$ cat config.mk
export PLATFORM = asap7
export DESIGN_NAME = fetch_unit
export DESIGN_NICKNAME = d
export VERILOG_FILES = /design/src/rtl/fetch_unit_pkg.sv /design/src/rtl/fetch_fifo.sv /design/src/rtl/fetch_unit.sv
export SDC_FILE = /design/constraint.sdc
export NUM_CORES = 1
export LEC_CHECK = 0
export BUFFER_PORTS_ARGS = -buffer_cell BUFx2_ASAP7_75t_R
export CAP_MARGIN = 20
export CORE_AREA = 1.5 1.5 18.7 18.9
export CORNER = TC
export DETAILED_ROUTE_END_ITERATION = 16
export DIE_AREA = 0 0 20.2 20.4
export PLACE_DENSITY = 0.91
export SLEW_MARGIN = 20
export SYNTH_ARGS = -nofsm -noshare
export SYNTH_HDL_FRONTEND = slang
export SYNTH_HIERARCHICAL = 1
export SYNTH_MINIMUM_KEEP_SIZE = 0
export SYNTH_SLANG_ARGS = --single-unit
$ cat constraint.sdc
# times in ps, capacitances in fF
create_clock -name clk -period 1500 [get_ports clk]
set_input_delay 300 -clock clk [delete_from_list [all_inputs] [get_ports clk]]
set_output_delay 300 -clock clk [all_outputs]
set_load 2 [all_outputs]
$ cat src/rtl/fetch_unit_pkg.sv
// Shared definitions for the instruction fetch stage.
//   fetch_state_e : fetch FSM encodings (boot, run, fault)
//   NOP_INSTR     : word presented to decode while the buffer is empty
//   *_LSB/*_MSB   : bit positions of the op/func3/func7 decode fields
//   sat_add32     : saturating 32-bit add used by the optional perf counters
package fetch_unit_pkg;

  typedef enum logic [1:0] {
    FETCH_BOOT  = 2'd0,
    FETCH_RUN   = 2'd1,
    FETCH_FAULT = 2'd2
  } fetch_state_e;

  // addi x0, x0, 0
  localparam logic [31:0] NOP_INSTR = 32'h0000_0013;

  localparam int unsigned OP_LSB    = 0;
  localparam int unsigned OP_MSB    = 6;
  localparam int unsigned FUNC3_LSB = 12;
  localparam int unsigned FUNC3_MSB = 14;
  localparam int unsigned FUNC7_LSB = 25;
  localparam int unsigned FUNC7_MSB = 31;

  function automatic logic [31:0] sat_add32(input logic [31:0] a, input logic [31:0] b);
    logic [32:0] sum;
    sum = {1'b0, a} + {1'b0, b};
    return sum[32] ? 32'hFFFF_FFFF : sum[31:0];
  endfunction

endpackage

$ cat src/rtl/fetch_fifo.sv
// Synchronous FIFO holding fetched {pc, instruction} pairs.
// Ports:
//   clk, rst      : rising-edge clock, synchronous active-high reset
//   i_push        : write i_push_data (accepted when not full, or full with a pop)
//   i_pop         : drop the head entry (ignored when empty)
//   i_flush       : empty the FIFO; overrides push and pop
//   o_head        : combinational head entry
//   o_count       : number of valid entries
//   o_empty       : no valid entries
module fetch_fifo #(
  parameter int unsigned WIDTH = 64,
  parameter int unsigned DEPTH = 2,
  localparam int unsigned CntW = $clog2(DEPTH) + 1
) (
  input  logic             clk,
  input  logic             rst,
  input  logic             i_push,
  input  logic [WIDTH-1:0] i_push_data,
  input  logic             i_pop,
  input  logic             i_flush,
  output logic [WIDTH-1:0] o_head,
  output logic [CntW-1:0]  o_count,
  output logic             o_empty
);

  localparam int unsigned PtrW = $clog2(DEPTH);

  logic [WIDTH-1:0] r_mem [DEPTH];
  logic [PtrW-1:0]  r_rd;
  logic [PtrW-1:0]  r_wr;
  logic [CntW-1:0]  r_count;
  logic             w_pop;
  logic             w_push;

  assign w_pop  = i_pop && (r_count != '0);
  // A full FIFO can still take a push when the head leaves in the same cycle.
  assign w_push = i_push && ((r_count != CntW'(DEPTH)) || w_pop);

  always_ff @(posedge clk) begin
    if (rst || i_flush) begin
      r_rd    <= '0;
      r_wr    <= '0;
      r_count <= '0;
    end else begin
      if (w_push) r_wr <= r_wr + PtrW'(1);
      if (w_pop)  r_rd <= r_rd + PtrW'(1);
      r_count <= r_count + CntW'(w_push) - CntW'(w_pop);
    end
  end

  always_ff @(posedge clk) begin
    if (!rst && !i_flush && w_push) r_mem[r_wr] <= i_push_data;
  end

  assign o_head  = r_mem[r_rd];
  assign o_count = r_count;
  assign o_empty = (r_count == '0);

endmodule

$ cat src/rtl/fetch_unit.sv
// Instruction fetch stage feeding the decode controller.
// Optional feature: define FETCH_PERF_EN to add perf_fetched / perf_discarded counters.
// Ports:
//   clk, rst                      : rising-edge clock, synchronous active-high reset
//   imem_req_valid/ready/addr     : word-aligned fetch request channel
//   imem_rsp_valid/data           : in-order response channel, always accepted
//   redirect, redirect_pc         : jump/taken-branch redirect pulse and target
//   instr_valid/ready             : head instruction handshake with decode
//   instr, instr_pc, instr_pc_plus4 : head word (NOP when empty), its PC, PC + 4
//   op, func3, func7              : decode slices of instr
//   fetch_fault                   : misaligned redirect target pending
//   perf_fetched, perf_discarded  : (FETCH_PERF_EN only) saturating event counters
module fetch_unit
  import fetch_unit_pkg::*;
#(
  parameter int unsigned      XLEN     = 32,
  parameter logic [XLEN-1:0]  RESET_PC = '0,
  parameter int unsigned      DEPTH    = 2
) (
  input  logic            clk,
  input  logic            rst,
  output logic            imem_req_valid,
  input  logic            imem_req_ready,
  output logic [XLEN-1:0] imem_req_addr,
  input  logic            imem_rsp_valid,
  input  logic [XLEN-1:0] imem_rsp_data,
  input  logic            redirect,
  input  logic [XLEN-1:0] redirect_pc,
  output logic            instr_valid,
  input  logic            instr_ready,
  output logic [XLEN-1:0] instr,
  output logic [XLEN-1:0] instr_pc,
  output logic [XLEN-1:0] instr_pc_plus4,
  output logic [6:0]      op,
  output logic [2:0]      func3,
  output logic [6:0]      func7,
  output logic            fetch_fault
`ifdef FETCH_PERF_EN
  ,
  output logic [31:0]     perf_fetched,
  output logic [31:0]     perf_discarded
`endif
);

  localparam int unsigned CntW = $clog2(DEPTH) + 1;
  localparam int unsigned PtrW = $clog2(DEPTH);

  fetch_state_e      r_state, w_state_next;
  logic [XLEN-1:0]   r_fetch_pc, w_fetch_pc_next;
  logic [CntW-1:0]   r_outstanding, w_outstanding_next;
  logic [CntW-1:0]   r_discard, w_discard_next;

  // PCs of in-flight requests, oldest first; always holds r_outstanding entries.
  logic [XLEN-1:0]   r_pcq [DEPTH];
  logic [PtrW-1:0]   r_pcq_wr;
  logic [PtrW-1:0]   r_pcq_rd;

  logic              w_hs;
  logic              w_rsp;
  logic              w_drop;
  logic              w_push;
  logic              w_pop;
  logic              w_credit_ok;
  logic [CntW:0]     w_inflight;
  logic [CntW-1:0]   w_fifo_count;
  logic              w_fifo_empty;
  logic [2*XLEN-1:0] w_head;

  // Responses with nothing outstanding only come from memory that was not reset.
  assign w_rsp       = imem_rsp_valid && (r_outstanding != '0);
  assign w_inflight  = {1'b0, w_fifo_count} + {1'b0, r_outstanding};
  assign w_credit_ok = w_inflight < (CntW + 1)'(DEPTH);

  assign imem_req_valid = (r_state == FETCH_RUN) && !redirect && w_credit_ok;
  assign imem_req_addr  = r_fetch_pc;
  assign w_hs           = imem_req_valid && imem_req_ready;

  // A response landing on the redirect cycle is stale by definition.
  assign w_drop = imem_rsp_valid && ((r_discard != '0) || redirect);
  assign w_push = imem_rsp_valid && !w_drop;
  assign w_pop  = instr_valid && instr_ready && !redirect;

  always_comb begin
    w_state_next       = r_state;
    w_fetch_pc_next    = r_fetch_pc;
    w_outstanding_next = r_outstanding + CntW'(w_hs) - CntW'(w_rsp);
    w_discard_next     = r_discard - CntW'(w_rsp && (r_discard != '0));

    unique case (r_state)
      FETCH_BOOT:  w_state_next = FETCH_RUN;
      FETCH_RUN:   w_state_next = FETCH_RUN;
      FETCH_FAULT: w_state_next = FETCH_FAULT;
      default:     w_state_next = FETCH_BOOT;
    endcase

    if (w_hs) w_fetch_pc_next = r_fetch_pc + XLEN'(4);

    if (redirect) begin
      w_fetch_pc_next = redirect_pc;
      // Everything still in flight after this cycle belongs to the old path.
      w_discard_next  = r_outstanding - CntW'(w_rsp) + CntW'(w_hs);
      w_state_next    = (redirect_pc[1:0] != 2'b00) ? FETCH_FAULT : FETCH_RUN;
    end
  end

  always_ff @(posedge clk) begin
    if (rst) begin
      r_state       <= FETCH_BOOT;
      r_fetch_pc    <= RESET_PC;
      r_outstanding <= '0;
      r_discard     <= '0;
      r_pcq_wr      <= '0;
      r_pcq_rd      <= '0;
    end else begin
      r_state       <= w_state_next;
      r_fetch_pc    <= w_fetch_pc_next;
      r_outstanding <= w_outstanding_next;
      r_discard     <= w_discard_next;
      if (w_hs)  r_pcq_wr <= r_pcq_wr + PtrW'(1);
      if (w_rsp) r_pcq_rd <= r_pcq_rd + PtrW'(1);
    end
  end

  always_ff @(posedge clk) begin
    if (!rst && w_hs) r_pcq[r_pcq_wr] <= r_fetch_pc;
  end

  fetch_fifo #(
    .WIDTH (2 * XLEN),
    .DEPTH (DEPTH)
  ) u_fifo (
    .clk         (clk),
    .rst         (rst),
    .i_push      (w_push),
    .i_push_data ({r_pcq[r_pcq_rd], imem_rsp_data}),
    .i_pop       (w_pop),
    .i_flush     (redirect),
    .o_head      (w_head),
    .o_count     (w_fifo_count),
    .o_empty     (w_fifo_empty)
  );

  assign instr_valid    = !w_fifo_empty;
  assign instr          = w_fifo_empty ? XLEN'(NOP_INSTR) : w_head[XLEN-1:0];
  assign instr_pc       = w_head[2*XLEN-1:XLEN];
  assign instr_pc_plus4 = instr_pc + XLEN'(4);
  assign op             = instr[OP_MSB:OP_LSB];
  assign func3          = instr[FUNC3_MSB:FUNC3_LSB];
  assign func7          = instr[FUNC7_MSB:FUNC7_LSB];
  assign fetch_fault    = (r_state == FETCH_FAULT);

`ifdef FETCH_PERF_EN
  logic [31:0] r_perf_fetched;
  logic [31:0] r_perf_discarded;
  logic [31:0] w_discard_inc;

  // Dropped response plus every entry thrown away by a flush.
  assign w_discard_inc = 32'(w_drop) + (redirect ? 32'(w_fifo_count) : 32'd0);

  always_ff @(posedge clk) begin
    if (rst) begin
      r_perf_fetched   <= '0;
      r_perf_discarded <= '0;
    end else begin
      r_perf_fetched   <= sat_add32(r_perf_fetched, 32'(w_pop));
      r_perf_discarded <= sat_add32(r_perf_discarded, w_discard_inc);
    end
  end

  assign perf_fetched   = r_perf_fetched;
  assign perf_discarded = r_perf_discarded;
`endif

endmodule

$ cat asap7_excerpts/config.mk
# Excerpt of asap7/config.mk
# A value set with ?= is a default, which the design's own settings replace.
export DONT_USE_CELLS          = *x1p*_ASAP7* *xp*_ASAP7*
export DONT_USE_CELLS          += SDF* ICG*
export IO_PLACER_H             ?= M4
export IO_PLACER_V             ?= M5
export PLACE_DENSITY ?= 0.60
export MIN_ROUTING_LAYER       ?= M2
export MIN_CLK_ROUTING_LAYER   ?= M4
export MAX_ROUTING_LAYER       ?= M7
$ cat asap7_excerpts/tech.lef
# Excerpt of asap7/lef/asap7_tech_1x_201209.lef
LAYER M1
  TYPE ROUTING ;
  DIRECTION VERTICAL ;
  PITCH 0.036 ;
  WIDTH 0.018 ;
END M1
LAYER M2
  TYPE ROUTING ;
  DIRECTION HORIZONTAL ;
  WIDTH 0.018 ;
  PITCH 0.045 0.036 ;
END M2
LAYER M3
  TYPE ROUTING ;
  DIRECTION VERTICAL ;
  PITCH 0.036 ;
  WIDTH 0.018 ;
END M3
LAYER M4
  TYPE ROUTING ;
  DIRECTION HORIZONTAL ;
  PITCH 0.048 ;
  WIDTH 0.024 ;
END M4
LAYER M5
  TYPE ROUTING ;
  DIRECTION VERTICAL ;
  PITCH 0.048 ;
  WIDTH 0.024 ;
END M5
LAYER M6
  TYPE ROUTING ;
  DIRECTION HORIZONTAL ;
  PITCH 0.064 ;
  WIDTH 0.032 ;
END M6
LAYER M7
  TYPE ROUTING ;
  DIRECTION VERTICAL ;
  PITCH 0.064 ;
  WIDTH 0.032 ;
  TYPE ROUTING ;
  DIRECTION VERTICAL ;
END M7
# Excerpt of asap7/lef/asap7sc7p5t_28_R_1x_220121a.lef
SITE asap7sc7p5t
  CLASS CORE ;
  SIZE 0.054 BY 0.270 ;
END asap7sc7p5t
$ cat asap7_excerpts/setRC.tcl
# Excerpt of asap7/setRC.tcl
# kohm/um and fF/um, for estimates until the routed wires are extracted.
set_layer_rc -layer M2 -resistance 4.62311E-02 -capacitance 1.84542E-01
set_layer_rc -layer M3 -resistance 3.63251E-02 -capacitance 1.53955E-01
set_layer_rc -layer M4 -resistance 2.03083E-02 -capacitance 1.89434E-01
set_layer_rc -layer M5 -resistance 1.93005E-02 -capacitance 1.71593E-01
set_layer_rc -layer M6 -resistance 1.18619E-02 -capacitance 1.76146E-01
set_layer_rc -layer M7 -resistance 1.25311E-02 -capacitance 1.47030E-01
set_wire_rc -signal -resistance 3.23151E-02 -capacitance 1.73323E-01
set_wire_rc -clock -resistance 5.13971E-02 -capacitance 1.44549E-01
$ cat asap7_excerpts/cells.lib
/* Parts of the Liberty data used for synthesis and timing (excerpt, values as in the source).
   Cells: for some kinds of gate, the type with the most instances after synthesis of the first run.
   It also covers part of the worst setup path after layout of the first run. Some of that path's
   arcs have their delay table, in full. All files have the units and conditions of the first.
   Everything else is left out. */
/* asap7/lib/NLDM/asap7sc7p5t_INVBUF_RVT_TT_nldm_220122.lib.gz */
library (asap7sc7p5t_INVBUF_RVT_TT_nldm_211120) {
  delay_model : table_lookup;
  capacitive_load_unit (1,ff);
  leakage_power_unit : "1pW";
  time_unit : "1ps";
  voltage_unit : "1V";
  nom_temperature : 25;
  nom_voltage : 0.7;
  operating_conditions (PVT_0P7V_25C) {
    process : 1;
    temperature : 25;
    voltage : 0.7;
  }
  lu_table_template (delay_template_7x7_x1) {
    variable_1 : input_net_transition;
    variable_2 : total_output_net_capacitance;
  }
  cell (BUFx2_ASAP7_75t_R) {
    area : 0.0729;
    pin (Y) {
      direction : output;
      function : "A";
      timing () {
        related_pin : "A";
        timing_sense : positive_unate;
        timing_type : combinational;
        cell_fall (delay_template_7x7_x1) {
          index_1 ("5, 10, 20, 40, 80, 160, 320");
          index_2 ("1.44, 2.88, 5.76, 11.52, 23.04, 46.08, 92.16");
          values ( \
            "18.469, 21.5177, 26.7805, 36.4587, 55.2937, 92.8053, 167.651", \
            "20.1543, 23.2247, 28.4881, 38.1668, 57.0363, 94.5265, 169.396", \
            "23.8343, 26.8191, 32.0155, 41.7962, 60.6564, 98.2173, 173.081", \
            "30.2713, 33.4216, 38.7057, 48.4234, 67.1997, 104.667, 179.54", \
            "39.1506, 42.5447, 48.1008, 57.9234, 76.8625, 114.324, 189.127", \
            "51.4428, 55.2048, 61.1634, 71.2342, 90.1515, 127.804, 202.553", \
            "67.8243, 72.1925, 78.8022, 89.4095, 108.375, 145.638, 220.33" \
          );
        }
      }
    }
    pin (A) {
      direction : input;
      capacitance : 0.534279;
      rise_capacitance : 0.534279;
      fall_capacitance : 0.53423;
    }
  }
  cell (INVx1_ASAP7_75t_R) {
    area : 0.04374;
    leakage_power () {
      value : 51.1588;
    }
    pin (Y) {
      direction : output;
      function : "!A";
    }
    pin (A) {
      direction : input;
      capacitance : 0.619928;
      rise_capacitance : 0.619928;
      fall_capacitance : 0.619647;
    }
  }
}
/* asap7/lib/NLDM/asap7sc7p5t_OA_RVT_TT_nldm_211120.lib.gz */
library (asap7sc7p5t_OA_RVT_TT_nldm_211120) {
  cell (OA21x2_ASAP7_75t_R) {
    area : 0.10206;
    leakage_power () {
      value : 177.822;
    }
    pin (Y) {
      direction : output;
      function : "(A1 * B) + (A2 * B)";
    }
    pin (A1) {
      direction : input;
      capacitance : 0.554684;
      rise_capacitance : 0.547145;
      fall_capacitance : 0.554684;
    }
    pin (A2) {
      direction : input;
      capacitance : 0.584891;
      rise_capacitance : 0.583924;
      fall_capacitance : 0.584891;
    }
    pin (B) {
      direction : input;
      capacitance : 0.572654;
      rise_capacitance : 0.572654;
      fall_capacitance : 0.565111;
    }
  }
}
/* asap7/lib/NLDM/asap7sc7p5t_SEQ_RVT_TT_nldm_220123.lib */
library (asap7sc7p5t_SEQ_RVT_TT_nldm_220123) {
  lu_table_template (delay_template_7x7) {
    variable_1 : input_net_transition;
    variable_2 : total_output_net_capacitance;
  }
  cell (DFFHQNx1_ASAP7_75t_R) {
    area : 0.2916;
    leakage_power () {
      value : 229.737;
    }
    pin (QN) {
      direction : output;
      function : "IQN";
    }
    pin (CLK) {
      direction : input;
      capacitance : 0.474736;
      rise_capacitance : 0.474467;
      fall_capacitance : 0.474736;
    }
    pin (D) {
      direction : input;
      capacitance : 0.558822;
      rise_capacitance : 0.558822;
      fall_capacitance : 0.555706;
    }
    ff (IQN,IQNN) {
      clocked_on : "CLK";
      next_state : "!D";
    }
  }
  cell (DFFHQNx3_ASAP7_75t_R) {
    area : 0.32076;
    pin (QN) {
      direction : output;
      function : "IQN";
      timing () {
        related_pin : "CLK";
        timing_sense : non_unate;
        timing_type : rising_edge;
        cell_fall (delay_template_7x7) {
          index_1 ("5, 10, 20, 40, 80, 160, 320");
          index_2 ("1.44, 2.88, 5.76, 11.52, 23.04, 46.08, 92.16");
          values ( \
            "65.6319, 70.5697, 78.444, 90.3344, 107.964, 136.985, 189.177", \
            "67.3921, 72.3184, 80.1993, 92.085, 109.699, 138.738, 190.93", \
            "70.7172, 75.6469, 83.527, 95.4134, 113.024, 142.064, 194.257", \
            "76.4094, 81.3386, 89.2178, 101.099, 118.714, 147.756, 199.949", \
            "84.2538, 89.1599, 97.0258, 108.901, 126.564, 155.562, 207.782", \
            "94.5852, 99.5327, 107.415, 119.269, 136.922, 165.946, 218.141", \
            "108.38, 113.31, 121.181, 133.074, 150.678, 179.752, 231.911" \
          );
        }
      }
    }
    pin (CLK) {
      direction : input;
      capacitance : 0.475262;
      rise_capacitance : 0.475262;
      fall_capacitance : 0.474992;
    }
    pin (D) {
      direction : input;
      capacitance : 0.55868;
      rise_capacitance : 0.55868;
      fall_capacitance : 0.555974;
    }
    ff (IQN,IQNN) {
      clocked_on : "CLK";
      next_state : "!D";
    }
  }
}
/* asap7/lib/NLDM/asap7sc7p5t_SIMPLE_RVT_TT_nldm_211120.lib.gz */
library (asap7sc7p5t_SIMPLE_RVT_TT_nldm_211120) {
  lu_table_template (delay_template_7x7_x1) {
    variable_1 : input_net_transition;
    variable_2 : total_output_net_capacitance;
  }
  cell (NAND2x1_ASAP7_75t_R) {
    area : 0.08748;
    leakage_power () {
      value : 91.2355;
    }
    pin (Y) {
      direction : output;
      function : "(!A) + (!B)";
      timing () {
        related_pin : "B";
        timing_sense : negative_unate;
        timing_type : combinational;
        cell_rise (delay_template_7x7_x1) {
          index_1 ("5, 10, 20, 40, 80, 160, 320");
          index_2 ("0.72, 1.44, 2.88, 5.76, 11.52, 23.04, 46.08");
          values ( \
            "8.419, 11.4826, 17.3441, 28.825, 51.5979, 97.0323, 187.847", \
            "10.162, 13.1686, 19.0423, 30.5922, 53.3917, 98.8044, 189.635", \
            "13.3084, 16.7799, 22.6515, 34.1504, 57.0868, 102.469, 193.251", \
            "17.7759, 22.5123, 29.8862, 41.8162, 64.6018, 110.272, 200.694", \
            "24.1527, 30.6965, 40.686, 55.8825, 79.3889, 124.63, 215.237", \
            "33.4962, 42.2914, 56.0224, 77.1194, 108.249, 155.287, 246.146", \
            "47.5216, 58.9688, 78.0247, 106.629, 149.89, 212.137, 307.112" \
          );
        }
      }
    }
    pin (A) {
      direction : input;
      capacitance : 0.990183;
      rise_capacitance : 0.990183;
      fall_capacitance : 0.953971;
    }
    pin (B) {
      direction : input;
      capacitance : 0.990331;
      rise_capacitance : 0.988843;
      fall_capacitance : 0.990331;
    }
  }
}
Word level (Yosys, flattened, before mapping)
Memories as Yosys holds them, arrays and structs flattened. A register that Yosys moved wholly into a read port is not among the register bits.
Cells that the tools add are included.
{"block": "op_classes", "add_sub_neg": 14, "n_lt_le_gt_ge": 1, "eq_ne": 3, "n_mux": 15, "n_reduce_logical": 29}
{"cell": "$mux 32", "n": 3}
{"cell": "$add 32x3->32 const B", "n": 2}
{"cell": "$logic_and 1x1->1", "n": 14}
{"cell": "$reduce_bool 2->1", "n": 5}
{"cell": "$mux 1", "n": 8}
{"cell": "$sub 2x1->2", "n": 4}
{"cell": "$add 2x1->2", "n": 3}
{"cell": "$mux 2", "n": 3}
{"cell": "$add 1x1->1 const B", "n": 4}
{"cell": "$logic_not 1->1", "n": 4}
{"cell": "$logic_not 2->1", "n": 2}
{"cell": "$pmux 2 s2", "n": 1}
{"cell": "$add 2x2->3", "n": 1}
{"cell": "$logic_or 1x1->1", "n": 3}
{"cell": "$lt 3x2->1 const B", "n": 1}
{"cell": "$eq 2x1->1 const B", "n": 1}
{"cell": "$eq 2x2->1 const B", "n": 1}
{"cell": "$ne 2x2->1 const B", "n": 1}
{"cell": "$reduce_or 2->1", "n": 1}
{"block": "totals", "regBits": 44, "ramBits": 192, "in_bits": 70, "output_inout_bits": 148, "wordCells": 73, "n_memories": 2}
{"name": "u_fifo.r_mem", "depth": 2, "word_bits": 64, "read_ports": 1, "rd_clocked_by_memory_dff": 1, "wr": 1, "line_no": "fetch_fifo.sv:28", "text": "logic [WIDTH-1:0] r_mem [DEPTH];"}
{"name": "r_pcq", "depth": 2, "word_bits": 32, "read_ports": 1, "rd_clocked_by_memory_dff": 1, "wr": 1, "line_no": "fetch_unit.sv:54", "text": "logic [XLEN-1:0] r_pcq [DEPTH];"}

Longest topological paths before layout
Gate-level depths: netlist of the first run.
{"block": "depth", "depth_word": 10, "ltp_mapped": 11, "depth_no_buf": 7}

Modules after synthesis
The synthesis of the first run kept the hierarchy.
{"mod": "fetch_unit", "instances": 1, "cells_each": 747, "area_each_um2": 91.854, "seq_area_each_um2": 30.618}
{"mod": "fetch_fifo", "instances": 1, "cells_each": 727, "area_each_um2": 89.113, "seq_area_each_um2": 38.783}

Least setup slack after synthesis of the first run
No wires, ideal clock.
{"block": "synth_timing", "path_kind": "input to output", "from": "in redirect", "to": "out imem_req_valid", "t_arrival_ps": 430.0, "required_time_ps": 1200.0, "setup_slack_ps": 770.0, "cell_stages": 4, "n_path_buf": 1, "path_cell_list": "BUFx2 INVx1 AND4x1 AND3x1"}
{"block": "synth_between", "elab_chain_len": 3}
{"item": "start, declared", "line_no": "fetch_unit.sv:27", "text": "input logic redirect,"}
{"item": "$logic_not 1->1", "line_no": "fetch_unit.sv:74", "text": "assign imem_req_valid = (r_state == FETCH_RUN) && !redirect && w_credit_ok;"}
{"item": "$logic_and 1x1->1 (2 in series)", "line_no": "fetch_unit.sv:74"}
{"item": "end, declared", "line_no": "fetch_unit.sv:22", "text": "output logic imem_req_valid,"}
No other way between the ends.

Cells and area after synthesis of the first run, for the excerpt's cell types
{"cell": "DFFHQNx1", "n": 238, "total_area_um2": 69.401}
{"cell": "INVx1", "n": 214, "total_area_um2": 9.360}
{"cell": "OA21x2", "n": 201, "total_area_um2": 20.514}
{"cell": "NAND2x1", "n": 149, "total_area_um2": 13.035}
{"cell": "BUFx2", "n": 92, "total_area_um2": 6.707}
{"cell": "types not in the excerpt (33)", "n": 580, "total_area_um2": 61.950}
{"cell": "total", "n": 1474, "total_area_um2": 180.967}

Cell delays on the worst setup path of the routed design of the first run
Loads are pin plus wire capacitance. Wire resistance can move a delay away from a plain table lookup.
{"block": "layout_path_start", "path_kind": "register to output", "launch_clk_at_ps": 100.3}
{"cell": "DFFHQNx3", "pins": "CLK to QN", "edges": "rise to fall", "input_wire_delay_ps": 0.0, "input_slew_ps": 15.9, "fanout": 57, "load_cap_fF": 52.64, "arc_delay_ps": 142.8, "t_out_ps": 243.0}
{"cell": "BUFx3", "pins": "A to Y", "edges": "fall to fall", "input_wire_delay_ps": 9.2, "input_slew_ps": 156.1, "fanout": 72, "load_cap_fF": 65.08, "arc_delay_ps": 113.6, "t_out_ps": 365.8}
{"cell": "NAND2x1", "pins": "B to Y", "edges": "fall to rise", "input_wire_delay_ps": 3.5, "input_slew_ps": 169.8, "fanout": 1, "load_cap_fF": 0.62, "arc_delay_ps": 33.1, "t_out_ps": 402.4}
{"cell": "OA21x2", "pins": "B to Y", "edges": "rise to rise", "input_wire_delay_ps": 0.0, "input_slew_ps": 35.6, "fanout": 3, "load_cap_fF": 2.34, "arc_delay_ps": 30.7, "t_out_ps": 433.1}
{"cell": "AND4x1", "pins": "A to Y", "edges": "rise to rise", "input_wire_delay_ps": 0.2, "input_slew_ps": 20.9, "fanout": 2, "load_cap_fF": 1.94, "arc_delay_ps": 36.8, "t_out_ps": 470.1}
{"cell": "AND5x2", "pins": "D to Y", "edges": "rise to rise", "input_wire_delay_ps": 0.2, "input_slew_ps": 25.6, "fanout": 7, "load_cap_fF": 7.62, "arc_delay_ps": 57.1, "t_out_ps": 527.4}
{"cell": "AND5x2", "pins": "D to Y", "edges": "rise to rise", "input_wire_delay_ps": 2.3, "input_slew_ps": 46.6, "fanout": 9, "load_cap_fF": 7.24, "arc_delay_ps": 60.3, "t_out_ps": 590.0}
{"cell": "AND5x1", "pins": "E to Y", "edges": "rise to rise", "input_wire_delay_ps": 0.7, "input_slew_ps": 42.9, "fanout": 1, "load_cap_fF": 1.04, "arc_delay_ps": 46.7, "t_out_ps": 637.5}
{"cell": "XOR2x2", "pins": "B to Y", "edges": "rise to fall", "input_wire_delay_ps": 0.1, "input_slew_ps": 19.1, "fanout": 1, "load_cap_fF": 0.65, "arc_delay_ps": 28.1, "t_out_ps": 665.6}
{"cell": "BUFx2", "pins": "A to Y", "edges": "fall to fall", "input_wire_delay_ps": 0.0, "input_slew_ps": 9.1, "fanout": 1, "load_cap_fF": 2.34, "arc_delay_ps": 21.7, "t_out_ps": 687.3}
{"block": "layout_path_end", "t_arrival_ps": 687.5, "required_time_ps": 1200.0, "setup_slack_ps": 512.5}

==> results by group, run 1 <==
Run status
  • Outcome: finished, final reports clean

Synth
  • Fraction of registers with async set or reset after synthesis: 0
  • Syn Std Cell Area: approximately 180 sq um
  • Total number of yosys warnings: 33
  • Net Count, Synth: about 1,500
  • Main synth FF type: DFFHQNx1
  • Mapped Cells: ~1,500
  • Syn Area/Cell: 0.123 sq um
  • Sequential fraction of the synthesis area: 0.383
  • Count of cell types in the netlist: 38
  • #FFs+latches synth: 238

Route
  • M2 WL: 1.43 mm
  • M3 Routed Length: 1.72 mm
  • WL final: 3.77 mm
  • DR iter-0 viols: 340
  • Via count: 13,100
  • Avg Vias per Cell: 7.45
  • DR pass1 iterations: 4
  • Routed wl M4: 488 microns
  • Avg WL per Cell: 2.14 microns
  • Drt drc: 0
  • Antenna-violating nets left: 0

Timing
  • Fin. Hold Viols: 0
  • Max Slew Vio Count: 0
  • Crit path time final: 988 ps
  • Max Fclk: 1010 MHz
  • Slew @ Worst Pin: roughly 260 ps
  • Clock skew: 7.70 ps
  • RSZ-0062 raised after global routing: no
  • Hold Slack: 54.5 ps
  • Fin Setup TNS: 0 ps
  • Final setup viols: 0
  • Period utilization: 0.658
  • Rel. slew slack: 0.195

Die
  • Initial core utilization: 0.610
  • CORE AREA: 297 sq um
  • IO Pins: roughly 220
  • Die height: roughly 20 microns
  • Chip Width: 20.2 microns
  • Placement Rows: 64
  • Full die area: 412 sq um

Power and ir drop
  • Sw frac: 0.280
  • Combinational share of power: 0.291
  • Clk pwr share: 0.270
  • Cell Int Power: around 0.45 mW
  • Sw power: 0.174 mW
  • Leak: ~180 nW
  • Peak VDD IR: 0.000969 V
  • Seq pwr share: 0.439
  • Power per cell area: 3110 nW/um^2

Hold path
  • Hold path startpoint: r_pcq[0][0]
  • Worst Hold Class: reg2reg

CTS
  • Clk slew on worst S/H paths: 16 ps
  • TritonCTS clock tree: done
  • CTS Hold Buffers Added: 0
  • CTS Buf Count: 28
  • Post_cts resized: 0
  • H-tree depth: 1
  • Setup bufs post-CTS: 0
  • Clock Tree Root: BUFx4
  • Sink Count: 238
  • Clock Path Buffers: 3
  • Skew-Pair Late Insertion Delay: between 100 and 150 ps

Layout
  • ANT cells: 0
  • Nets: 1,681
  • Share of cells above drive strength 1: 0.426
  • Post-route design area: between 150 and 200 sq um
  • Synth-to-Final Area Change: 10.4%
  • Fin cells: 1,761

Worst setup path
  • Arrival time at the worst endpoint: 688 ps
  • Critical Path End Type: output port
  • CP max FO: 72
  • Crit Path Class: reg2out
  • Critical Path RT: approximately 1200 ps
  • Reg2Reg Launch Point: u_fifo/o_count[0]
  • Crit path launch type: register
  • R2R setup slack: between 900 and 1000 ps

Global route
  • Vias in the first global route: 11,900
  • First-pass GRT wire length: 5.84 mm
  • Largest net degree at the start of global routing: 73
  • Gr usage total: 0.105
  • Grt ovf: 0

Place
  • RD Place Congestion: approximately 0.57
  • HPWL after DPL: around 2.6 mm
  • Area after DPL: 191 sq um
  • I/O Buffers: 217
  • Dpl cells: 1,707

Job
  • Max Cap Viol: 0
-- worst max-delay path: stages (launching register included) --
cell	delay (ps)
DFFHQNx3	143
BUFx3	114
NAND2x1	33
OA21x2	31
AND4x1	37
AND5x2	57
AND5x2	60
AND5x1	47
XOR2x2	28
BUFx2	22
-- cells in the mapped netlist (3+ instances only) --
library cell	instances	share of area
AND5x1	8	0.0052
OA31x2	9	0.011
OR5x1	6	0.0039
AO22x1	16	0.012
OA21x2	201	0.11
BUFx6f	13	0.010
XOR2x2	20	0.018
AO221x1	7	0.0056
AO31x2	4	0.0052
OR2x2	8	0.0039
BUFx3	10	0.0048
NOR2x1	15	0.0073
INVx1	214	0.052
AOI21x1	37	0.024
AND3x1	89	0.043
XNOR2x2	18	0.016
DFFHQNx1	238	0.38
AO21x2	50	0.028
AO21x1	22	0.011
OR4x1	15	0.0085
NAND2x1	149	0.072
BUFx4f	6	0.0039
AND2x2	85	0.041
AOI211x1	3	0.0029
AO32x1	9	0.0058
BUFx2	92	0.037
OA211x2	10	0.0064
OR3x1	91	0.044
AND4x1	16	0.0090
-- path summary, 6_finish.rpt --
path / endpoint / cells after the start
worst min-delay path: r_pcq[0][0] / 1
worst max register to register: u_fifo/r_mem[0][35] / 9
worst min register to register: r_pcq[0][0] / 1
worst max-delay path: instr_pc_plus4[27] / 9
-- metrics by stage --
stage	utilization	total power, mW	worst slack [ps]
finish	0.674	0.621	512
global route	0.674	0.638	486
CTS	0.672	0.622	512
detailed placement	0.644	0.459	584
global placement	0.642	0.455	587
floorplan	-	0.420	770
-- sequential cells by signal (all words and copies together) (netlist names), named ones only --
register / cells
r_pcq_wr: 1
u_fifo/r_mem: 128
u_fifo/o_count: 2
r_discard: 2
r_pcq_rd: 1
imem_req_addr: 32
u_fifo/r_rd: 1
r_pcq: 64
r_outstanding: 2
u_fifo/r_wr: 1
r_state: 2
-- power by group through the flow --
stage                     sequential, mW  combinational [mW]  clock [mW]
after floorplan                    0.276               0.144           0
after global placement             0.278               0.177           0
after detailed placement           0.279               0.180           0
after CTS                          0.273               0.180       0.168
after global routing               0.275               0.188       0.174
final                              0.273               0.181       0.168
-- area by class of cell --
class | count | area [sq um]
multi-input cells | 897 | 91.3
inverters | 216 | 9.52
fillers | 1444 | 96.9
repair buffers | 230 | 17.7
flip-flops and latches | 238 | 69.4
well taps | 128 | 3.73
clock buffers | 52 | 8.12
-- cell families after synthesis --
kind of cell	Yosys count	share of synthesized area
buffers and inverters	339	0.112
AOI/OAI and AO/OA	371	0.227
and+or+nand+nor	488	0.244
DFF	238	0.383
xor gates and xnor gates	38	0.0337
-- routing by layer --
metal  track usage  up-vias  share of wire
M1               -     5116              -
M2           0.253     6893           0.38
M3           0.204      986           0.46
M4          0.0351      125           0.13
M5          0.0231        0          0.034
M6               0        0              0
M7               0        -              0
-- cells in the final DEF (no fill, tap or decap), drive strengths merged --
cell type	synthesis	layout
OR5	6	6
BUF	123	282
AOI211	3	3
NAND2	150	150
OA31	9	9
OR3	91	91
AOI21	37	37
XOR2	20	20
AO22	16	16
OR4	15	15
AND3	89	89
OR2	8	8
XNOR2	18	18
AND5	10	10
AND2	85	85
AO32	9	9
NAND3	2	2
AO221	7	7
OA211	10	10
DFFHQN	238	238
AO31	4	4
NOR2	16	16
OA21	201	201
AND4	16	16
OAI21	1	1
AO21	72	72
INV	216	216
AOI22	2	2
No activity file was read; power rests on OpenSTA's default activity.
==> run 2: changes to the inputs <==
Settings changed: CORE_AREA 1.5 1.5 18.7 18.9 to 1.5 1.5 19.3 19.5, DIE_AREA 0 0 20.2 20.4 to 0 0 20.8 21, PLACE_DENSITY 0.91 to 0.86.
Clock period 1500 ps to 921 ps, I/O delays scaled along.
==> run 2 against run 1 <==
  * First-iteration DRC count is 1.8% higher
  * Combinational power rose by 62%
  * Core utilization shrank 4.5 points
  * Count of clock-buffer cells in the layout fell by 4
  * Wire length fell by 1.3%
  * Clock power rose by 39%
  * Power up 57%
  * Critical path depth fell by 1
  * Largest cell class unchanged
==> results by group, run 2 (synthesis results as in run 1) <==
Run status
  • Outcome: finished, final reports clean

Global route
  • Gr usage total: 0.0990 (-0.00643)
  • First-pass GRT wire length: 5.80 mm (-0.68%)
  • Grt ovf: 0 (unchanged)
  • Largest net degree at the start of global routing: 67 (-8.2%)
  • Vias in the first global route: 11,600 (-2.6%)

Worst setup path
  • R2r endpoint: u_fifo/r_mem[1][5]
  • CP max FO: 62 (-14%)
  • Reg2Reg Launch Point: u_fifo/o_count[0]
  • CP Cell Sequence: NAND2x1, OA21x2, AND5x1, AND5x2, AND5x2, AND5x1, XOR2x2, BUFx2
  • Crit path launch type: register
  • R2R setup slack: 400 ps (-526 ps)
  • Arrival time at the worst endpoint: 607 ps (-81 ps)
  • Crit-path slowest cell: DFFHQNx3
  • Crit path buffers/inverters: 1 (-1)
  • Crit Path Class: reg2out
  • Reg2Reg Depth: 9 (unchanged)
  • Max incr delay on CP: 146 ps (+3 ps)
  • Critical Path End Type: output port
  • Critical Path RT: 737 ps (-463 ps)
  • Cell family with most CP delay: simple AND/OR/NAND/NOR gates

Route
  • M3 Routed Length: 1.65 mm (-4.3%)
  • Avg WL per Cell: 2.11 microns (-1.5%)
  • Routed wl M4: 464 microns (-4.9%)
  • DR iter-0 viols: 346 (+1.8%)
  • Avg Vias per Cell: 7.21 (-3.3%)
  • DR pass1 iterations: 4 (unchanged)
  • WL final: 3.72 mm (-1.3%)
  • Via count: 12,700 (-3.0%)
  • Drt drc: 0 (unchanged)
  • M2 WL: 1.50 mm (+4.5%)
  • Antenna-violating nets left: 0 (unchanged)

Timing
  • Slew @ Worst Pin: 223 ps (-34.5 ps)
  • Max Slew Vio Count: 0 (unchanged)
  • Period utilization: 0.859
  • Fin Setup TNS: 0 ps (unchanged)
  • Fin. Hold Viols: 0 (unchanged)
  • Clock skew: 8.32 ps (+0.619 ps)
  • Rel. slew slack: 0.303 (+0.108)
  • Crit path time final: 791 ps
  • Max Fclk: 1260 MHz
  • Fin worst setup slack: 130 ps (-383 ps)
  • Final setup viols: 0 (unchanged)
  • RSZ-0062 raised after global routing: no

Layout
  • ANT cells: 0 (unchanged)
  • Most common cell after layout, fill and taps aside: DFFHQNx1
  • Nets: 1,684 (+0.18%)
  • Util after Layout: 0.628 (-0.0452)
  • Fin cells: 1,765 (+0.23%)
  • FF+latch area: 69.4 sq um (unchanged)
  • Most frequent cells in the layout: 236 x DFFHQNx1, 229 x BUFx2, 214 x INVx1
  • Max reg flops: 128 (unchanged)
  • Share of cells above drive strength 1: 0.426 (unchanged)
  • Synth-to-Final Area Change: 9.94%
  • Area of the multi-input gates: 91.3 sq um (unchanged)
  • Biggest register: u_fifo/r_mem
  • Fillers: 1,624 (+12%)

CTS
  • Clock Tree Root: BUFx4
  • H-tree depth: 1 (unchanged)
  • Post_cts resized: 0 (unchanged)
  • CTS Hold Buffers Added: 0 (unchanged)
  • CTS Buf Count: 28 (unchanged)
  • Setup bufs post-CTS: 0 (unchanged)
  • Skew-Pair Late Insertion Delay: 100 ps (about the same)
  • Clk slew on worst S/H paths: 16 ps (about the same)
  • Sink Count: 238 (unchanged)
  • TritonCTS clock tree: done
  • Clock Path Buffers: 3 (unchanged)

Power and ir drop
  • Power per cell area: 4890 nW/um^2 (+57%)
  • Combinational share of power: 0.302 (+0.011)
  • Peak VDD IR: 0.00167 V (+73%)
  • Leak: 183 nW (-0.99%)
  • Seq pwr share: 0.457 (+0.018)
  • Cell Int Power: 0.695 mW (+55%)
  • Clk pwr share: 0.241 (-0.029)
  • Sw power: 0.278 mW (+60%)
  • Sw frac: 0.286 (+0.00554)

Die
  • Full die area: 437 sq um (+6.0%)
  • Initial core utilization: 0.572 (-0.0383)
  • Die height: 21 microns (+2.9%)
  • CORE AREA: 317 sq um (+6.7%)
  • IO Pins: 218 (unchanged)
  • Placement Rows: 66 (+3.1%)
  • Chip Width: 20.8 microns (+3.0%)

Place
  • HPWL after DPL: 2.58 mm (+0.43%)
  • Dpl cells: 1,710 (+0.18%)
  • I/O Buffers: 217 (unchanged)
  • RD Place Congestion: 0.592 (+3.8%)
  • Worst slack at placement: 238 ps (-346 ps)

Job
  • Max Cap Viol: 0 (unchanged)

Hold path
  • Hold endpoint: r_pcq[0][3]
  • Hold path cells: 1 (unchanged)
  • Hold path startpoint: r_pcq[0][3]
  • Worst Hold Class: reg2reg
-- run 2: cell count changes in the layout (fill, tap and decap cells not counted) --
cell | previous run | this run
BUFx24 | 1 | 0
BUFx12 | 0 | 2
BUFx16f | 1 | 0
BUFx4f | 13 | 6
INVx3 | 1 | 2
BUFx10 | 5 | 3
BUFx12f | 3 | 2
BUFx2 | 221 | 229
BUFx3 | 9 | 10
-- run 2: cell type report --
cell class	instances	area share
sequential	238	0.349
tap	132	0.0193
clock buffer	48	0.0333
multi-input combinational	897	0.459
clock inverter	1	0.000366
timing repair buffer	233	0.0909
inverter	216	0.0479
-- run 2: worst max path at each step --
stage | end | cells past startpoint | slack, ps | from
after floorplan | instr_pc_plus4[31] | 9 | 328 | register
after global placement | instr_pc_plus4[31] | 8 | 248 | register
after detailed placement | instr_pc_plus4[31] | 8 | 238 | register
after CTS | instr_pc_plus4[31] | 8 | 132 | register
after global routing | instr_pc_plus4[31] | 8 | 109 | register
final | instr_pc_plus4[31] | 8 | 130 | register
-- run 2: worst register-to-register path: stages, from the launching register on --
cell	delay (ps)
DFFHQNx1	76
AND2x2	41
INVx1	91
AND3x1	71
INVx1	27
AO31x2	30
NOR2x2	48
BUFx10	55
BUFx12	36
OA21x2	30
-- run 2: metal layers --
layer / up-vias / track usage / part of all wire
M3: 848 / 0.190 / 0.44
M5: 0 / 0.0182 / 0.030
M6: 0 / 0 / 0
M1: 5119 / - / -
M7: - / 0 / 0
M4: 124 / 0.0363 / 0.12
M2: 6630 / 0.239 / 0.40
-- run 2: power groups by stage --
| stage | Combinational, mW | Sequential (mW) | Clock (mW) |
|---|---|---|---|
| after floorplan | 0.235 | 0.449 | 0 |
| after global placement | 0.289 | 0.454 | 0 |
| after detailed placement | 0.292 | 0.455 | 0 |
| after CTS | 0.294 | 0.445 | 0.236 |
| after global routing | 0.307 | 0.448 | 0.245 |
| final | 0.294 | 0.445 | 0.234 |
-- run 2: through the flow --
| step | power, mW | cell area, sq um | hold slack [ps] |
|---|---|---|---|
| final | 0.973 | 199 | 54.6 |
| after global routing | 1.00 | 199 | 55.6 |
| after CTS | 0.975 | 198 | 55.0 |
| after detailed placement | 0.748 | 191 | 54.9 |
| after global placement | 0.743 | 191 | 54.5 |
| after floorplan | 0.683 | 181 | 53.5 |
==> run 3: changes to the inputs <==
Settings changed: ABC_AREA set to 1, CORE_AREA 1.5 1.5 19.3 19.5 to 1.5 1.5 20.6 20.8, DIE_AREA 0 0 20.8 21 to 0 0 22.1 22.3.
==> run 3 against run 2 <==
  * Clock power up 8%
  * Global-route usage up 0.22 points
  * Sequential power down 4.9%
  * Synthesized area up 17%
  * Critical path type unchanged
  * Critical endpoint is now instr_pc_plus4[24]
  * Largest power group unchanged
==> results by group, run 3 <==
Worst setup path
  • CP Cell Sequence: NOR2x1, AO21x1, NAND2x1, NOR2x2, AND2x2, NAND2x1, NOR2x1, AND3x1, NAND2x1, XNOR2x2, BUFx2
  • R2R setup slack: 381 ps (-20 ps)
  • Critical path depth in cells: 11 (+3)
  • Critical Path End Type: output port
  • R2r endpoint: u_fifo/r_mem[1][1]
  • Cell mode on critical path: NAND2x1
  • Crit-path slowest cell: DFFHQNx3
  • Crit path buffers/inverters: 1 (unchanged)
  • Reg2Reg Launch Point: u_fifo/o_count[0]
  • Cell family with most CP delay: simple AND/OR/NAND/NOR gates
  • Worst Setup EP: instr_pc_plus4[24]
  • CP max FO: 62 (unchanged)
  • Reg2Reg Depth: 9 (unchanged)
  • Max incr delay on CP: 148 ps (+2 ps)
  • Crit path launch type: register
  • Arrival time at the worst endpoint: 575 ps (-32 ps)
  • Crit Path Class: reg2out
  • Critical Path RT: 737 ps (about the same)

Synth
  • Synth area leaders: DFFHQNx1 33%, NAND3x1 10%, NAND2x1 8.8%
  • Fraction of registers with async set or reset after synthesis: 0 (unchanged)
  • Synth cell count leaders: 238 x DFFHQNx1, 225 x INVx1, 213 x NAND2x1
  • Syn Std Cell Area: 211 sq um (+17%)
  • Count of cell types in the netlist: 38 (unchanged)
  • Top-count cell post-synth: DFFHQNx1
  • Leading area contributor after synthesis: DFFHQNx1
  • Total number of yosys warnings: 33 (unchanged)
  • Syn Area/Cell: 0.124 sq um (+1.3%)
  • Sequential fraction of the synthesis area: 0.328 (-0.0553)
  • Share of the synthesized area in the top cell type: 0.328 (-0.0553)
  • Mapped Cells: 1,701 (+15%)
  • Main synth FF type: DFFHQNx1
  • Net Count, Synth: 1,771 (+15%)
  • #FFs+latches synth: 238 (unchanged)

Layout
  • Fillers: 1,766 (+8.7%)
  • Most common cell after layout, fill and taps aside: DFFHQNx1
  • FF+latch area: 69.4 sq um (unchanged)
  • Area of the multi-input gates: 118 sq um (+30%)
  • ANT cells: 0 (unchanged)
  • Most frequent cells in the layout: 236 x DFFHQNx1, 225 x BUFx2, 224 x INVx1
  • Synth-to-Final Area Change: 8.03%
  • Nets: 1,902 (+13%)
  • Max reg flops: 128 (unchanged)
  • Share of cells above drive strength 1: 0.261 (-0.164)
  • Biggest register: u_fifo/r_mem

Route
  • Via count: 14,200 (+12%)
  • Avg WL per Cell: 2.15 microns (+2.0%)
  • WL final: 4.29 mm (+15%)
  • Avg Vias per Cell: 7.12 (-1.2%)
  • DR pass1 iterations: 4 (unchanged)
  • Antenna-violating nets left: 0 (unchanged)
  • Drt drc: 0 (unchanged)
  • DR iter-0 viols: 289 (-16%)

Power and ir drop
  • Peak VDD IR: 0.00133 V (-20%)
  • Power per cell area: 4390 nW/um^2 (-10%)
  • Leak: 187 nW (+2.2%)

Timing
  • Max Fclk: 1320 MHz (+4.2%)
  • Fin. Hold Viols: 0 (unchanged)
  • Fin worst setup slack: 162 ps (+32.1 ps)
  • Clock skew: 10.2 ps (+1.91 ps)
  • RSZ-0062 raised after global routing: no
  • Fin Setup TNS: 0 ps (unchanged)
  • Hold Slack: 57.6 ps (+3.05 ps)
  • Crit path time final: 759 ps (-32.1 ps)
  • Slew @ Worst Pin: 294 ps (+70.7 ps)
  • Max Slew Vio Count: 0 (unchanged)
  • Rel. slew slack: 0.0818 (-0.221)
  • Final setup viols: 0 (unchanged)
  • Period utilization: 0.824 (-0.0348)

Job
  • Max Cap Viol: 0 (unchanged)

Place
  • I/O Buffers: 217 (unchanged)
  • Worst slack at placement: 213 ps (-25.3 ps)
  • HPWL after DPL: 3.17 mm (+23%)
  • RD Place Congestion: 0.561 (-5.2%)

Global route
  • Vias in the first global route: 13,100 (+13%)
  • M4 Use GR: 0.0260 (-0.0103)
  • First-pass GRT wire length: 6.69 mm (+15%)
  • Grt ovf: 0 (unchanged)
  • Gr usage total: 0.101 (+0.00216)
  • Largest net degree at the start of global routing: 131 (+96%)
  • Grt M3 use: 0.200 (+0.0105)
  • GRT busiest layer: M2
  • M2 GRT Util: 0.242 (+0.00299)

CTS
  • Sink Count: 238 (unchanged)
  • Post_cts resized: 0 (unchanged)
  • Clock Tree Root: BUFx4
  • CTS Buf Count: 28 (unchanged)
  • Skew-Pair Late Insertion Delay: 104 ps (+4 ps)
  • TritonCTS clock tree: done
  • CTS Hold Buffers Added: 0 (unchanged)
  • Clk slew on worst S/H paths: 15 ps (about the same)
  • H-tree depth: 1 (unchanged)
  • Clock Path Buffers: 3 (unchanged)
  • Setup bufs post-CTS: 0 (unchanged)

Die
  • Full die area: 493 sq um (+13%)
  • Die height: 22.3 microns (+6.2%)
  • CORE AREA: 365 sq um (+15%)
  • IO Pins: 218 (unchanged)
  • Placement Rows: 71 (+7.6%)
  • Chip Width: 22.1 microns (+6.3%)
  • Initial core utilization: 0.579 (+0.00709)

Run status
  • Outcome: finished, final reports clean

Hold path
  • Worst Hold Class: reg2reg
## run 3: cell types whose count changed after synthesis, sizes merged, moves of 57 or more
cell,before,now
NOR2,16,177
OAI21,1,149
OR3,91,4
NAND2,150,218
OA21,201,55
NAND3,2,138
AND3,89,32
AO21,72,140
## run 3: through the flow
| stage | std cells | util | power [mW] | cell area (sq um) |
|---|---|---|---|---|
| 6_report | 1995 | 0.625 | 1.00 | 228 |
| 3_5_place_dp | 1939 | 0.600 | 0.758 | 219 |
| 2_1_floorplan | 1701 | - | 0.695 | 211 |
| 4_1_cts | 1990 | 0.620 | 1.00 | 227 |
| 5_1_grt | 1995 | 0.625 | 1.03 | 228 |
| 3_3_place_gp | 1939 | 0.600 | 0.753 | 219 |
## run 3: final cells by class
| type | count | area share |
|---|---|---|
| Sequential cell | 238 | 0.304 |
| Tap cell | 142 | 0.0181 |
| Inverter | 233 | 0.0457 |
| Multi-Input combinational cell | 1098 | 0.518 |
| Clock buffer | 51 | 0.0321 |
| Timing Repair Buffer | 233 | 0.0823 |
## run 3: where the power goes
group / total, mW / switching, mW / internal, mW
Clock: 0.252 / 0.108 / 0.144
Combinational: 0.327 / 0.183 / 0.144
Sequential: 0.423 / 0.0299 / 0.393
## run 3: cell families after synthesis
family          count (synthesis)  share of synthesized area
xor+xnor                       38                     0.0288
compound gates                399                      0.201
flops                         238                      0.328
buf+inv                       365                      0.112
simple gates                  661                      0.330
## run 3: how the worst min path moves through the flow
stage / slack [ps] / end / depth (start not counted) / start
2_1_floorplan: 60 / register / 1 / u_fifo/r_rd
3_3_place_gp: 61 / u_fifo/r_mem[0][33] / 3 / u_fifo/r_mem[0][33]
3_5_place_dp: 62 / u_fifo/r_mem[0][36] / 3 / u_fifo/r_mem[0][36]
4_1_cts: 58 / register / 1 / u_fifo/r_rd
5_1_grt: 61 / register / 1 / u_fifo/r_rd
6_report: 58 / register / 1 / u_fifo/r_rd
## run 3: layer usage
| layer | wire length (microns) | vias to the layer above |
|---|---|---|
| M2 | 1690 | 7585 |
| M7 | 0 | - |
| M1 | - | 5678 |
| M4 | 412 | 137 |
| M6 | 0 | 0 |
| M3 | 2020 | 812 |
| M5 | 161 | 0 |
